===== src/rtl/mode_router.sv =====
// Routes the active mode's LCD character and switch presses; mode changes only at LCD frame end.
// Latency: data_char, sw_pulse and mode_chg are registered, one cycle after their inputs.
// Presses are dropped while a switch is pending. Optional idle timeout: MODE_ROUTER_TIMEOUT_EN.
module mode_router #(
  parameter int N_MODES   = 4,
  parameter int SW_W      = 4,
  parameter int CHAR_W    = 8,
  parameter int IDX_W     = 5,
  parameter int LAST_IDX  = 31,
  parameter int TIMEOUT_S = 30
) (
  input  logic                         clk,
  input  logic                         rst,
  input  logic                         en_1hz,
  input  logic [N_MODES-1:0]           mode_sel,
  input  logic [SW_W-1:0]              sw_in,
  input  logic [IDX_W-1:0]             index_char,
  input  logic [N_MODES*CHAR_W-1:0]    data_in,
  output logic [CHAR_W-1:0]            data_char,
  output logic [N_MODES*SW_W-1:0]      sw_pulse,
  output logic [$clog2(N_MODES)-1:0]   mode,
  output logic                         mode_chg
);

  localparam int MW = $clog2(N_MODES);

  typedef enum logic {IDLE = 1'b0, PENDING = 1'b1} state_t;

  state_t                    state_q, state_d;
  logic [MW-1:0]             mode_q, mode_d;
  logic [MW-1:0]             pend_q, pend_d;
  logic [MW-1:0]             req_raw, req;
  int                        sel_hits;
  logic                      switch_now;
  logic [SW_W-1:0]           sw_q, rise;
  logic [N_MODES*SW_W-1:0]   pulse_q, pulse_d;
  logic [CHAR_W-1:0]         data_q, data_d;
  logic                      chg_q;

  assign rise = sw_in & ~sw_q;

  // Decode the DIP one-hot request; anything but a single set bit means mode 0.
  always_comb begin
    req_raw  = '0;
    sel_hits = 0;
    for (int k = 0; k < N_MODES; k++) begin
      if (mode_sel[k]) begin
        sel_hits = sel_hits + 1;
        req_raw  = MW'(k);
      end
    end
    if (sel_hits != 1) req_raw = '0;
  end

`ifdef MODE_ROUTER_TIMEOUT_EN
  logic [7:0]          cnt_q, cnt_d;
  logic                ovr_q, ovr_d;
  logic [N_MODES-1:0]  sel_q;

  assign req = ovr_q ? '0 : req_raw;

  // Idle-seconds counter; reaching the limit forces the request to mode 0 until mode_sel moves.
  always_comb begin
    cnt_d = cnt_q;
    ovr_d = ovr_q;
    if ((|rise) || switch_now || (mode_q == '0)) begin
      cnt_d = '0;
    end else if (en_1hz && (cnt_q != 8'hFF)) begin
      cnt_d = cnt_q + 8'd1;
      if (cnt_q + 8'd1 == 8'(TIMEOUT_S)) ovr_d = 1'b1;
    end
    if (mode_sel != sel_q) ovr_d = 1'b0;
  end

  // Timeout state registers.
  always_ff @(posedge clk or posedge rst) begin
    if (rst) begin
      cnt_q <= '0;
      ovr_q <= 1'b0;
      sel_q <= '0;
    end else begin
      cnt_q <= cnt_d;
      ovr_q <= ovr_d;
      sel_q <= mode_sel;
    end
  end
`else
  logic unused_en;
  assign unused_en = en_1hz;
  assign req       = req_raw;
`endif

  // Switch FSM: hold a differing request until the last character of the frame.
  always_comb begin
    state_d    = state_q;
    pend_d     = pend_q;
    mode_d     = mode_q;
    switch_now = 1'b0;
    case (state_q)
      IDLE: begin
        if (req != mode_q) begin
          pend_d  = req;
          state_d = PENDING;
        end
      end
      PENDING: begin
        pend_d = req;
        if (req == mode_q) begin
          state_d = IDLE;
        end else if (index_char == IDX_W'(LAST_IDX)) begin
          mode_d     = pend_q;
          switch_now = 1'b1;
          state_d    = IDLE;
        end
      end
      default: state_d = IDLE;
    endcase
  end

  // Character mux and press routing to the active lane; presses vanish outside IDLE.
  always_comb begin
    data_d  = '0;
    pulse_d = '0;
    for (int k = 0; k < N_MODES; k++) begin
      if (mode_q == MW'(k)) begin
        data_d = data_in[k*CHAR_W +: CHAR_W];
        if (state_q == IDLE) pulse_d[k*SW_W +: SW_W] = rise;
      end
    end
  end

  // Core state and output registers.
  always_ff @(posedge clk or posedge rst) begin
    if (rst) begin
      state_q <= IDLE;
      mode_q  <= '0;
      pend_q  <= '0;
      sw_q    <= '0;
      pulse_q <= '0;
      data_q  <= '0;
      chg_q   <= 1'b0;
    end else begin
      state_q <= state_d;
      mode_q  <= mode_d;
      pend_q  <= pend_d;
      sw_q    <= sw_in;
      pulse_q <= pulse_d;
      data_q  <= data_d;
      chg_q   <= switch_now;
    end
  end

  assign data_char = data_q;
  assign sw_pulse  = pulse_q;
  assign mode      = mode_q;
  assign mode_chg  = chg_q;

endmodule


===== config.mk =====
export PLATFORM = asap7
export DESIGN_NAME = mode_router
export DESIGN_NICKNAME = d
export VERILOG_FILES = /design/src/rtl/mode_router.sv
export SDC_FILE = /design/constraint.sdc
export NUM_CORES = 1
export LEC_CHECK = 0
export BUFFER_PORTS_ARGS = -buffer_cell BUFx2_ASAP7_75t_R
export CAP_MARGIN = 20
export CORE_MARGIN = 1.2
export CORE_UTILIZATION = 35
export CORNER = WC
export CTS_CLUSTER_SIZE = 30
export DETAILED_ROUTE_END_ITERATION = 16
export GPL_TIMING_DRIVEN = 0
export PLACE_DENSITY = 0.65
export RECOVER_POWER = 25
export SLEW_MARGIN = 20
export SYNTH_ARGS = -nofsm -noshare
export SYNTH_HDL_FRONTEND = slang
export SYNTH_SLANG_ARGS = --single-unit

===== constraint.sdc =====
# times in ps, capacitances in fF
create_clock -name clk -period 510 [get_ports clk]
set_input_delay 102 -clock clk [delete_from_list [all_inputs] [get_ports clk]]
set_output_delay 102 -clock clk [all_outputs]
set_load 0.5 [all_outputs]

==> results.sh, run 1 <==
export IMPL_critPathSlowestCell="DFFASRHQNx1"
export IMPL_synth_area_top_cells="DFFASRHQNx1 52%, AND2x2 6.7%, AO21x1 6.0%"
export IMPL_coreArea_um2=67.4
export IMPL_clk_pin_slew_worst_paths_ps=48
export IMPL_yosysSeqAreaShare=0.523
export IMPL_fin_nets=336
export IMPL_fin_skew_ps=8.07
export IMPL_ys_warn_count=1
export IMPL_synth_main_ff_cell="DFFASRHQNx1"
export IMPL_power_switching_mw=0.0754
export IMPL_p_leak_nw=323
export IMPL_synth_fa_ha_area_frac=0
export IMPL_synth_seq_cells=34
export IMPL_hold_depth=1
export IMPL_synth_compound_area_share=0.127
export IMPL_yosys_area_share_xor_xnor=0.0130
export IMPL_status="complete, no violations"
export IMPL_rr_startpoint="mode[0]"
export IMPL_cts_buffers_inserted=5
export IMPL_wl_m4_um=82
export IMPL_place_area_um2=33.3
export IMPL_gr_total_overflow=0
export IMPL_num_antenna_cells=0
export IMPL_seq_power_share=0.344
export IMPL_gp_congestion=0.537
export IMPL_switching_share=0.352
export IMPL_dp_hpwl_um=413
export IMPL_fin_crit_ps=454
export IMPL_fin_crit_sh=0.890
export IMPL_cts_resized_gates=0
export IMPL_grt_max_degree=17
export IMPL_wirelength_um=484
export IMPL_worst_pin_slew_ps=106
export IMPL_num_rows=30
export IMPL_hp_class="in -> reg"
export IMPL_tns_ps=0
export IMPL_p_int_mw=0.138
export IMPL_layout_drive_gt1_share=0.453
export IMPL_fillers=402
export IMPL_rsz0062_at_grt="no"
export IMPL_final_cell_count_no_fill=349
export IMPL_ys_async_sr_fraction=1.00
export IMPL_slew_violations=0
export IMPL_clockRootBuffer="BUFx2"
export IMPL_drt_iter0_drc=12
export IMPL_power_frac_comb=0.513
export IMPL_timing_worst_setup_path_type="reg -> out"
export IMPL_rr_worst_depth=7
export IMPL_multi_input_area_um2=9.17
export IMPL_syn_inst=175
export IMPL_cts_tree="done"
export IMPL_clock_power_share=0.143
export IMPL_cp_max_fo=19
export IMPL_cpMostUsedCell="BUFx2"
export IMPL_synth_comb_area_leader="simple AND/OR/NAND/NOR gates"
export IMPL_pwr_density_cell_nw_per_um2=6350
export IMPL_cp_arrival_ps=352
export IMPL_start_util=0.366
export IMPL_clk_latency_ps=76
export IMPL_fmax_mhz=2200
export IMPL_dr_pass1_iters=2
export IMPL_hold_slack_ps=28.4
export IMPL_worstReg2RegEnd="pend_q[1]"
export IMPL_r2r_slack_ps=63
export IMPL_placed_cells=340
export IMPL_cp_start_kind="flop"
export IMPL_critPathMaxStageDelay_ps=125
export IMPL_synth_cell_types=21
export IMPL_vias=1782
export IMPL_endpoint_kind="output port"
export IMPL_synth_common_cells="34 x DFFASRHQNx1, 34 x INVx1, 19 x AND2x2, 17 x AO21x1, 13 x AND4x1"
export IMPL_ir_worst_vdd_mv=1.31
export IMPL_vias_per_cell=5.11
export IMPL_grtUsageTotal=0.0544
export IMPL_yosys_area_top_type="DFFASRHQNx1"
export IMPL_cts_num_sinks=34
export IMPL_ant_nets=0
export IMPL_drc=0
export IMPL_synth_area_um2=24.6
export IMPL_dieHeight_um=10.8
export IMPL_cp_data_required_time_ps=408
export IMPL_grt_pass1_vias=1850
export IMPL_syn_area_per_cell_um2=0.141
export IMPL_wl_m2_um=152
export IMPL_grt_pass1_wl_um=791
export IMPL_seq_area_um2=12.9
export IMPL_yosys_area_share_simple=0.233
export IMPL_hold_start="sw_in[2]"
export IMPL_htreeDepth=2
export IMPL_setup_viol=0
export IMPL_whs_endpoint="sw_q[2]"
export IMPL_io_buffers=70
export IMPL_wl_m3_um=217
export IMPL_wl_per_cell_um=1.39
export IMPL_crit_chain="INVx1 > BUFx2 > BUFx2"
export IMPL_areaGrowthSynthToFinish_pct=36.9
export IMPL_clockBufferDepth=2
export IMPL_slew_headroom=0.669
export IMPL_io_pins=75
export IMPL_design_area_um2=33.7
export IMPL_synth_top_area_share=0.523
export IMPL_die_w_um=10.8
export IMPL_cts_hold_buf=0
export IMPL_drv_cap=0
export IMPL_dieArea_um2=116
export IMPL_finalHoldViolCount=0
[cells in the final DEF (no fill, tap or decap), drive strengths merged]
master | Yosys | final
XNOR2 | 2 | 2
DFFASRHQN | 34 | 34
AND5 | 4 | 4
OR5 | 1 | 1
TIEHI | 1 | 34
AND4 | 13 | 13
AND2 | 19 | 19
OA21 | 8 | 8
OA211 | 1 | 1
AND3 | 4 | 4
OR2 | 8 | 8
AOI21 | 3 | 3
AO21 | 17 | 17
OR3 | 9 | 9
NOR2 | 2 | 2
BUF | 11 | 91
OAI21 | 3 | 3
NAND2 | 1 | 1
INV | 34 | 35
[state kept, by name (all words and copies together) (netlist names)]
name / count
sw_q: 4
pend_q: 2
mode_chg: 1
state_q: 1
data_char: 8
sw_pulse: 16
mode: 2
[worst max-delay path by stage]
| stage | from | to | slack, ps | cells after the start |
|---|---|---|---|---|
| global route | mode[0] | mode[0] | 27 | 3 |
| CTS | mode[0] | mode[0] | 4 | 4 |
| detailed placement | mode[0] | pend_q[0] | 68 | 7 |
| global placement | mode[0] | pend_q[1] | 69 | 7 |
| floorplan | mode_sel[2] | pend_q[0] | 79 | 8 |
| finish | mode[0] | mode[0] | 56 | 3 |
[repair_timing]
action	CTS	global route
setup buffers	0	2
endpoints found under the setup margin	0	1
endpoints found under the hold margin	0	0
[cell type report]
type / count / share of cell area
timing repair buffer: 74 / 0.160
inverter: 34 / 0.0441
tie: 34 / 0.0441
buffer: 10 / 0.0285
multi-input combinational: 95 / 0.272
sequential: 34 / 0.382
clock buffer: 7 / 0.0151
clock inverter: 1 / 0.00216
tap: 60 / 0.0519
[power by group through the flow]
stage / clock, mW / sequential [mW] / combinational, mW
2_1_floorplan: 0 / 0.0741 / 0.0835
3_3_place_gp: 0 / 0.0761 / 0.109
3_5_place_dp: 0 / 0.0760 / 0.110
4_1_cts: 0.0314 / 0.0744 / 0.110
5_1_grt: 0.0331 / 0.0748 / 0.117
6_report: 0.0306 / 0.0737 / 0.110
[cell families (layout without fill, tap and decap cells)]
logic type,Yosys count,count (layout)
XOR/XNOR,2,2
AO/OA/AOI/OAI,32,32
AND/OR/NAND/NOR,61,61
flip-flops,34,34
other,1,34
buffers and inverters,45,126
[worst max-delay path: cells and delay by family (launching register included)]
family   cells  cell delay [ps]
buf+inv      3              149
flops        1              125
[per-layer routing]
layer  global-route usage  vias up  share of wire
M2                 0.0949      863           0.31
M1                      -      757              -
M7                      0        -              0
M4                 0.0422       35           0.17
M6                      0        0              0
M5                 0.0232        0          0.064
M3                  0.108      127           0.45
[stage by stage]
stage	utilization	worst slack [ps]	power, mW
2_1_floorplan	-	79.2	0.158
3_3_place_gp	0.489	69.3	0.185
3_5_place_dp	0.494	68.0	0.186
4_1_cts	0.503	3.75	0.216
5_1_grt	0.501	26.8	0.225
6_report	0.501	56.1	0.214
Power figures use the tool's default switching activity.
==> inputs of run 2 (changes only) <==
clock period = 560 ps   (was 510 ps; I/O delays follow)
==> run 2 against run 1 <==
Effect of this change:
- worst setup slack worse by 6.0 ps
- final area is 0.22% lower
- via count is 0.95% higher
==> results.sh, run 2 (synthesis gave the netlist of run 1 again) <==
export IMPL_worstSetupStartpoint="mode[0]"
export IMPL_cts_tree="done"
export IMPL_cp_start_kind="flop"
export IMPL_fin_crit_ps=510
export IMPL_endpoint_kind="output port"
export IMPL_crit_chain="INVx1 > BUFx2 > BUFx2 > BUFx2"
export IMPL_die_w_um=10.8
export IMPL_slew_violations=0
export IMPL_rr_worst_depth=7
export IMPL_fin_ws_ps=50.1
export IMPL_grt_max_degree=17
export IMPL_clockBufferDepth=2
export IMPL_io_pins=75
export IMPL_vias_per_cell=5.17
export IMPL_setup_viol=0
export IMPL_mostFrequentLayoutCells="86 x BUFx2, 34 x INVx1, 34 x DFFASRHQNx1, 34 x TIEHIx1, 19 x AND2x2"
export IMPL_hold_slack_ps=37.9
export IMPL_endpoint="mode[0]"
export IMPL_cp_max_fo=10
export IMPL_fillers=400
export IMPL_design_area_um2=33.7
export IMPL_grt_pass1_wl_um=791
export IMPL_cp_num_buf_inv=4
export IMPL_num_antenna_cells=0
export IMPL_timing_worst_setup_path_type="reg -> out"
export IMPL_hp_class="in -> reg"
export IMPL_wl_m3_um=221
export IMPL_gr_total_overflow=0
export IMPL_start_util=0.366
export IMPL_cts_hold_buf=0
export IMPL_clk_latency_ps=76
export IMPL_wl_m4_um=81
export IMPL_placed_cells=340
export IMPL_worst_pin_slew_ps=106
export IMPL_clk_pin_slew_worst_paths_ps=48
export IMPL_largest_register_ffs=16
export IMPL_areaGrowthSynthToFinish_pct=36.6
export IMPL_num_rows=30
export IMPL_layout_drive_gt1_share=0.451
export IMPL_io_buffers=70
export IMPL_fmax_mhz=1960
export IMPL_ant_nets=0
export IMPL_dieHeight_um=10.8
export IMPL_cts_num_sinks=34
export IMPL_final_common_cell="BUFx2"
export IMPL_cp_arrival_ps=398
export IMPL_r2r_slack_ps=119
export IMPL_cts_buffers_inserted=5
export IMPL_final_cell_count_no_fill=348
export IMPL_fin_nets=335
export IMPL_tns_ps=0
export IMPL_drc=0
export IMPL_clockRootBuffer="BUFx2"
export IMPL_wirelength_um=489
export IMPL_gp_congestion=0.537
export IMPL_cp_data_required_time_ps=448
export IMPL_dp_hpwl_um=413
export IMPL_place_worst_setup_slack_ps=111
export IMPL_cts_resized_gates=0
export IMPL_crit_family="buffers and inverters"
export IMPL_rr_startpoint="mode[0]"
export IMPL_rsz0062_at_grt="no"
export IMPL_final_util=0.500
export IMPL_drt_iter0_drc=22
export IMPL_grtUsageTotal=0.0544
export IMPL_fin_skew_ps=7.92
export IMPL_coreArea_um2=67.4
export IMPL_dieArea_um2=116
export IMPL_critPathSlowestCell="DFFASRHQNx1"
export IMPL_wl_per_cell_um=1.41
export IMPL_htreeDepth=2
export IMPL_p_leak_nw=322
export IMPL_vias=1799
export IMPL_critPathMaxStageDelay_ps=133
export IMPL_ir_worst_vdd_mv=1.42
export IMPL_pwr_density_cell_nw_per_um2=5780
export IMPL_place_area_um2=33.3
export IMPL_post_cts_setup_buffers=0
export IMPL_slew_headroom=0.670
export IMPL_wl_m2_um=153
export IMPL_drv_cap=0
export IMPL_crit_cells=4
export IMPL_cpMostUsedCell="BUFx2"
export IMPL_status="complete, no violations"
export IMPL_p_total_mw=0.195
export IMPL_dr_pass1_iters=3
export IMPL_finalHoldViolCount=0
export IMPL_worstReg2RegEnd="pend_q[1]"
export IMPL_fin_crit_sh=0.911
export IMPL_grt_pass1_vias=1850
## run 2: changes by cell type in the layout (fill, tap and decap cells not counted), sizes merged
cell,previous run,this run
BUF,91,90
## run 2: layer usage
metal  vias up  share of wire  global-route usage
M7           -              0                   0
M6           0              0                   0
M5           0          0.063              0.0232
M4          35           0.17              0.0422
M3         123           0.45               0.108
M2         886           0.31              0.0949
M1         755              -                   -
## run 2: report_power, final
group,internal [mW],switching [mW]
logic,0.0552,0.0435
registers,0.0596,0.00781
clock network,0.0104,0.0177
## run 2: final cells by class
| class | count | area [µm²] | area share |
|---|---|---|---|
| multi-input cells | 95 | 9.17 | 0.273 |
| tie cells | 34 | 1.49 | 0.0442 |
| flip-flops and latches | 34 | 12.9 | 0.383 |
| inverters | 34 | 1.49 | 0.0442 |
| repair buffers | 72 | 5.25 | 0.156 |
| clock buffers | 7 | 0.510 | 0.0152 |
| well taps | 60 | 1.75 | 0.0520 |
| plain buffers | 11 | 1.04 | 0.0308 |
| clock inverters | 1 | 0.0729 | 0.00217 |
## run 2: worst register-to-register path: stages (launching register included)
cell	delay [ps]
DFFASRHQNx1	128
INVx1	33
BUFx2	52
OR3x1	49
OA211x2	58
BUFx6f	33
OR3x1	52
OAI21x1	14
## run 2: worst min path at each step
stage,startpoint,end,slack [ps],cells after the start
2_1_floorplan,sw_in[0],sw_q[0],93,0
3_3_place_gp,pend_q[0],pend_q[0],98,2
3_5_place_dp,pend_q[1],pend_q[1],99,2
4_1_cts,rst,sw_pulse[9],33,2
5_1_grt,sw_in[2],sw_q[2],31,1
6_report,sw_in[1],sw_q[1],38,1
==> inputs of run 3 (changes only) <==
SLEW_MARGIN = unset   (was 20)
clock period = 587 ps   (was 560 ps; I/O delays follow)
==> run 3 against run 2 <==
Effect of this change:
- first-iteration DRC count shrank 27%
- register-to-register slack improved by 26 ps
- die area unchanged
- power fell by 0.34%
- utilization up 0.24 points
- worst setup slack improved by 23 ps
- combinational power down 4.6%
- final area grew 0.48%
- non-clock buffer count down 1
- global-route usage shrank 0.056 points
- final cell count decreased by 0.29%
- critical path type unchanged
- largest power group unchanged
==> results.sh, run 3 (synthesis gave the netlist of run 1 again) <==
export IMPL_dieHeight_um=10.8
export IMPL_vias=1802
export IMPL_cpMostUsedCell="BUFx2"
export IMPL_final_common_cell="BUFx2"
export IMPL_timing_worst_setup_path_type="reg -> out"
export IMPL_fin_crit_sh=0.876
export IMPL_cp_num_buf_inv=4
export IMPL_crit_chain="INVx1 > BUFx2 > BUFx2 > BUFx2"
export IMPL_critPathMaxStageDelay_ps=133
export IMPL_endpoint_kind="output port"
export IMPL_io_pins=75
export IMPL_hold_start="sw_in[0]"
export IMPL_design_area_um2=33.8
export IMPL_areaGrowthSynthToFinish_pct=37.3
export IMPL_rsz0062_at_grt="no"
export IMPL_slew_violations=0
export IMPL_whs_endpoint="sw_q[0]"
export IMPL_cts_tree="done"
export IMPL_rr_worst_depth=7
export IMPL_setup_viol=0
export IMPL_grt_pass1_vias=1836
export IMPL_slew_headroom=0.427
export IMPL_fin_nets=334
export IMPL_post_cts_setup_buffers=0
export IMPL_finalHoldViolCount=0
export IMPL_drt_iter0_drc=16
export IMPL_rr_startpoint="mode[0]"
export IMPL_fin_skew_ps=6.29
export IMPL_cts_num_sinks=34
export IMPL_fillers=398
export IMPL_cts_hold_buf=0
export IMPL_ant_nets=0
export IMPL_wl_per_cell_um=1.43
export IMPL_coreArea_um2=67.4
export IMPL_r2r_slack_ps=145
export IMPL_gr_total_overflow=0
export IMPL_gp_congestion=0.537
export IMPL_vias_per_cell=5.19
export IMPL_worstReg2RegEnd="pend_q[1]"
export IMPL_num_antenna_cells=0
export IMPL_crit_family="buffers and inverters"
export IMPL_cts_buffers_inserted=5
export IMPL_cp_start_kind="flop"
export IMPL_mostFrequentLayoutCells="84 x BUFx2, 34 x INVx1, 34 x DFFASRHQNx1, 34 x TIEHIx1, 19 x AND2x2"
export IMPL_p_leak_nw=326
export IMPL_clockBufferDepth=2
export IMPL_fmax_mhz=1940
export IMPL_start_util=0.366
export IMPL_dr_pass1_iters=3
export IMPL_crit_cells=4
export IMPL_hold_depth=1
export IMPL_place_area_um2=33.2
export IMPL_pwr_density_cell_nw_per_um2=5730
export IMPL_grt_max_degree=21
export IMPL_wirelength_um=495
export IMPL_grt_pass1_wl_um=788
export IMPL_drv_cap=0
export IMPL_io_buffers=70
export IMPL_htreeDepth=2
export IMPL_dieArea_um2=116
export IMPL_clk_pin_slew_worst_paths_ps=48
export IMPL_drc=0
export IMPL_clk_latency_ps=75
export IMPL_hold_slack_ps=43.1
export IMPL_die_w_um=10.8
export IMPL_cp_data_required_time_ps=470
export IMPL_critPathSlowestCell="DFFASRHQNx1"
export IMPL_clockRootBuffer="BUFx2"
export IMPL_dp_hpwl_um=410
export IMPL_cp_arrival_ps=397
export IMPL_tns_ps=0
export IMPL_fin_crit_ps=514
export IMPL_cts_resized_gates=0
export IMPL_largest_register_ffs=16
export IMPL_ir_worst_vdd_mv=1.44
export IMPL_hp_class="in -> reg"
export IMPL_worst_pin_slew_ps=183
export IMPL_status="complete, no violations"
export IMPL_cp_max_fo=10
export IMPL_grtUsageTotal=0.0538
export IMPL_num_rows=30
export IMPL_layout_drive_gt1_share=0.449
[run 3: cell count changes in the layout (fill, tap and decap cells not counted), sizes merged]
| cell | change |
|---|---|
| INV | -1 |
[run 3: per-layer routing]
metal  global-route usage  vias up  wire, µm
M5                 0.0224        0        30
M6                      0        0         0
M2                 0.0963      895       159
M3                  0.104      119       222
M7                      0        -         0
M4                 0.0432       35        82
M1                      -      753         -
[run 3: layout make-up]
class                      count  area, µm²  share of cell area
tap                           60       1.75              0.0517
inverter                      34       1.49              0.0440
tie                           34       1.49              0.0440
clock buffer                   8      0.816              0.0241
timing repair buffer          71       5.18               0.153
buffer                        11       1.04              0.0306
sequential                    34       12.9               0.381
multi-input combinational     95       9.17               0.271
[run 3: where the power goes]
part / leakage [nW] / internal [mW] / total, mW / switching, mW
Clock: 13.2 / 0.0181 / 0.0348 / 0.0167
Combinational: 240 / 0.0526 / 0.0944 / 0.0416
Sequential: 73.0 / 0.0569 / 0.0647 / 0.00773
Total: 326 / 0.128 / 0.194 / 0.0660
[run 3: worst max path at each step]
stage	startpoint	end	slack [ps]
2_1_floorplan	mode_sel[2]	pend_q[0]	141
3_3_place_gp	mode_sel[2]	pend_q[1]	133
3_5_place_dp	mode_sel[2]	pend_q[0]	133
4_1_cts	mode[0]	mode[0]	67
5_1_grt	mode[0]	mode[0]	49
6_report	mode[0]	mode[0]	73
[run 3: metrics by stage]
stage	total power [mW]	worst slack, ps	cells	util
detailed placement	0.162	133	339	0.493
floorplan	0.137	141	208	-
finish	0.194	72.8	347	0.502
global placement	0.161	133	338	0.489
CTS	0.196	67.0	347	0.505
global route	0.203	48.9	347	0.502
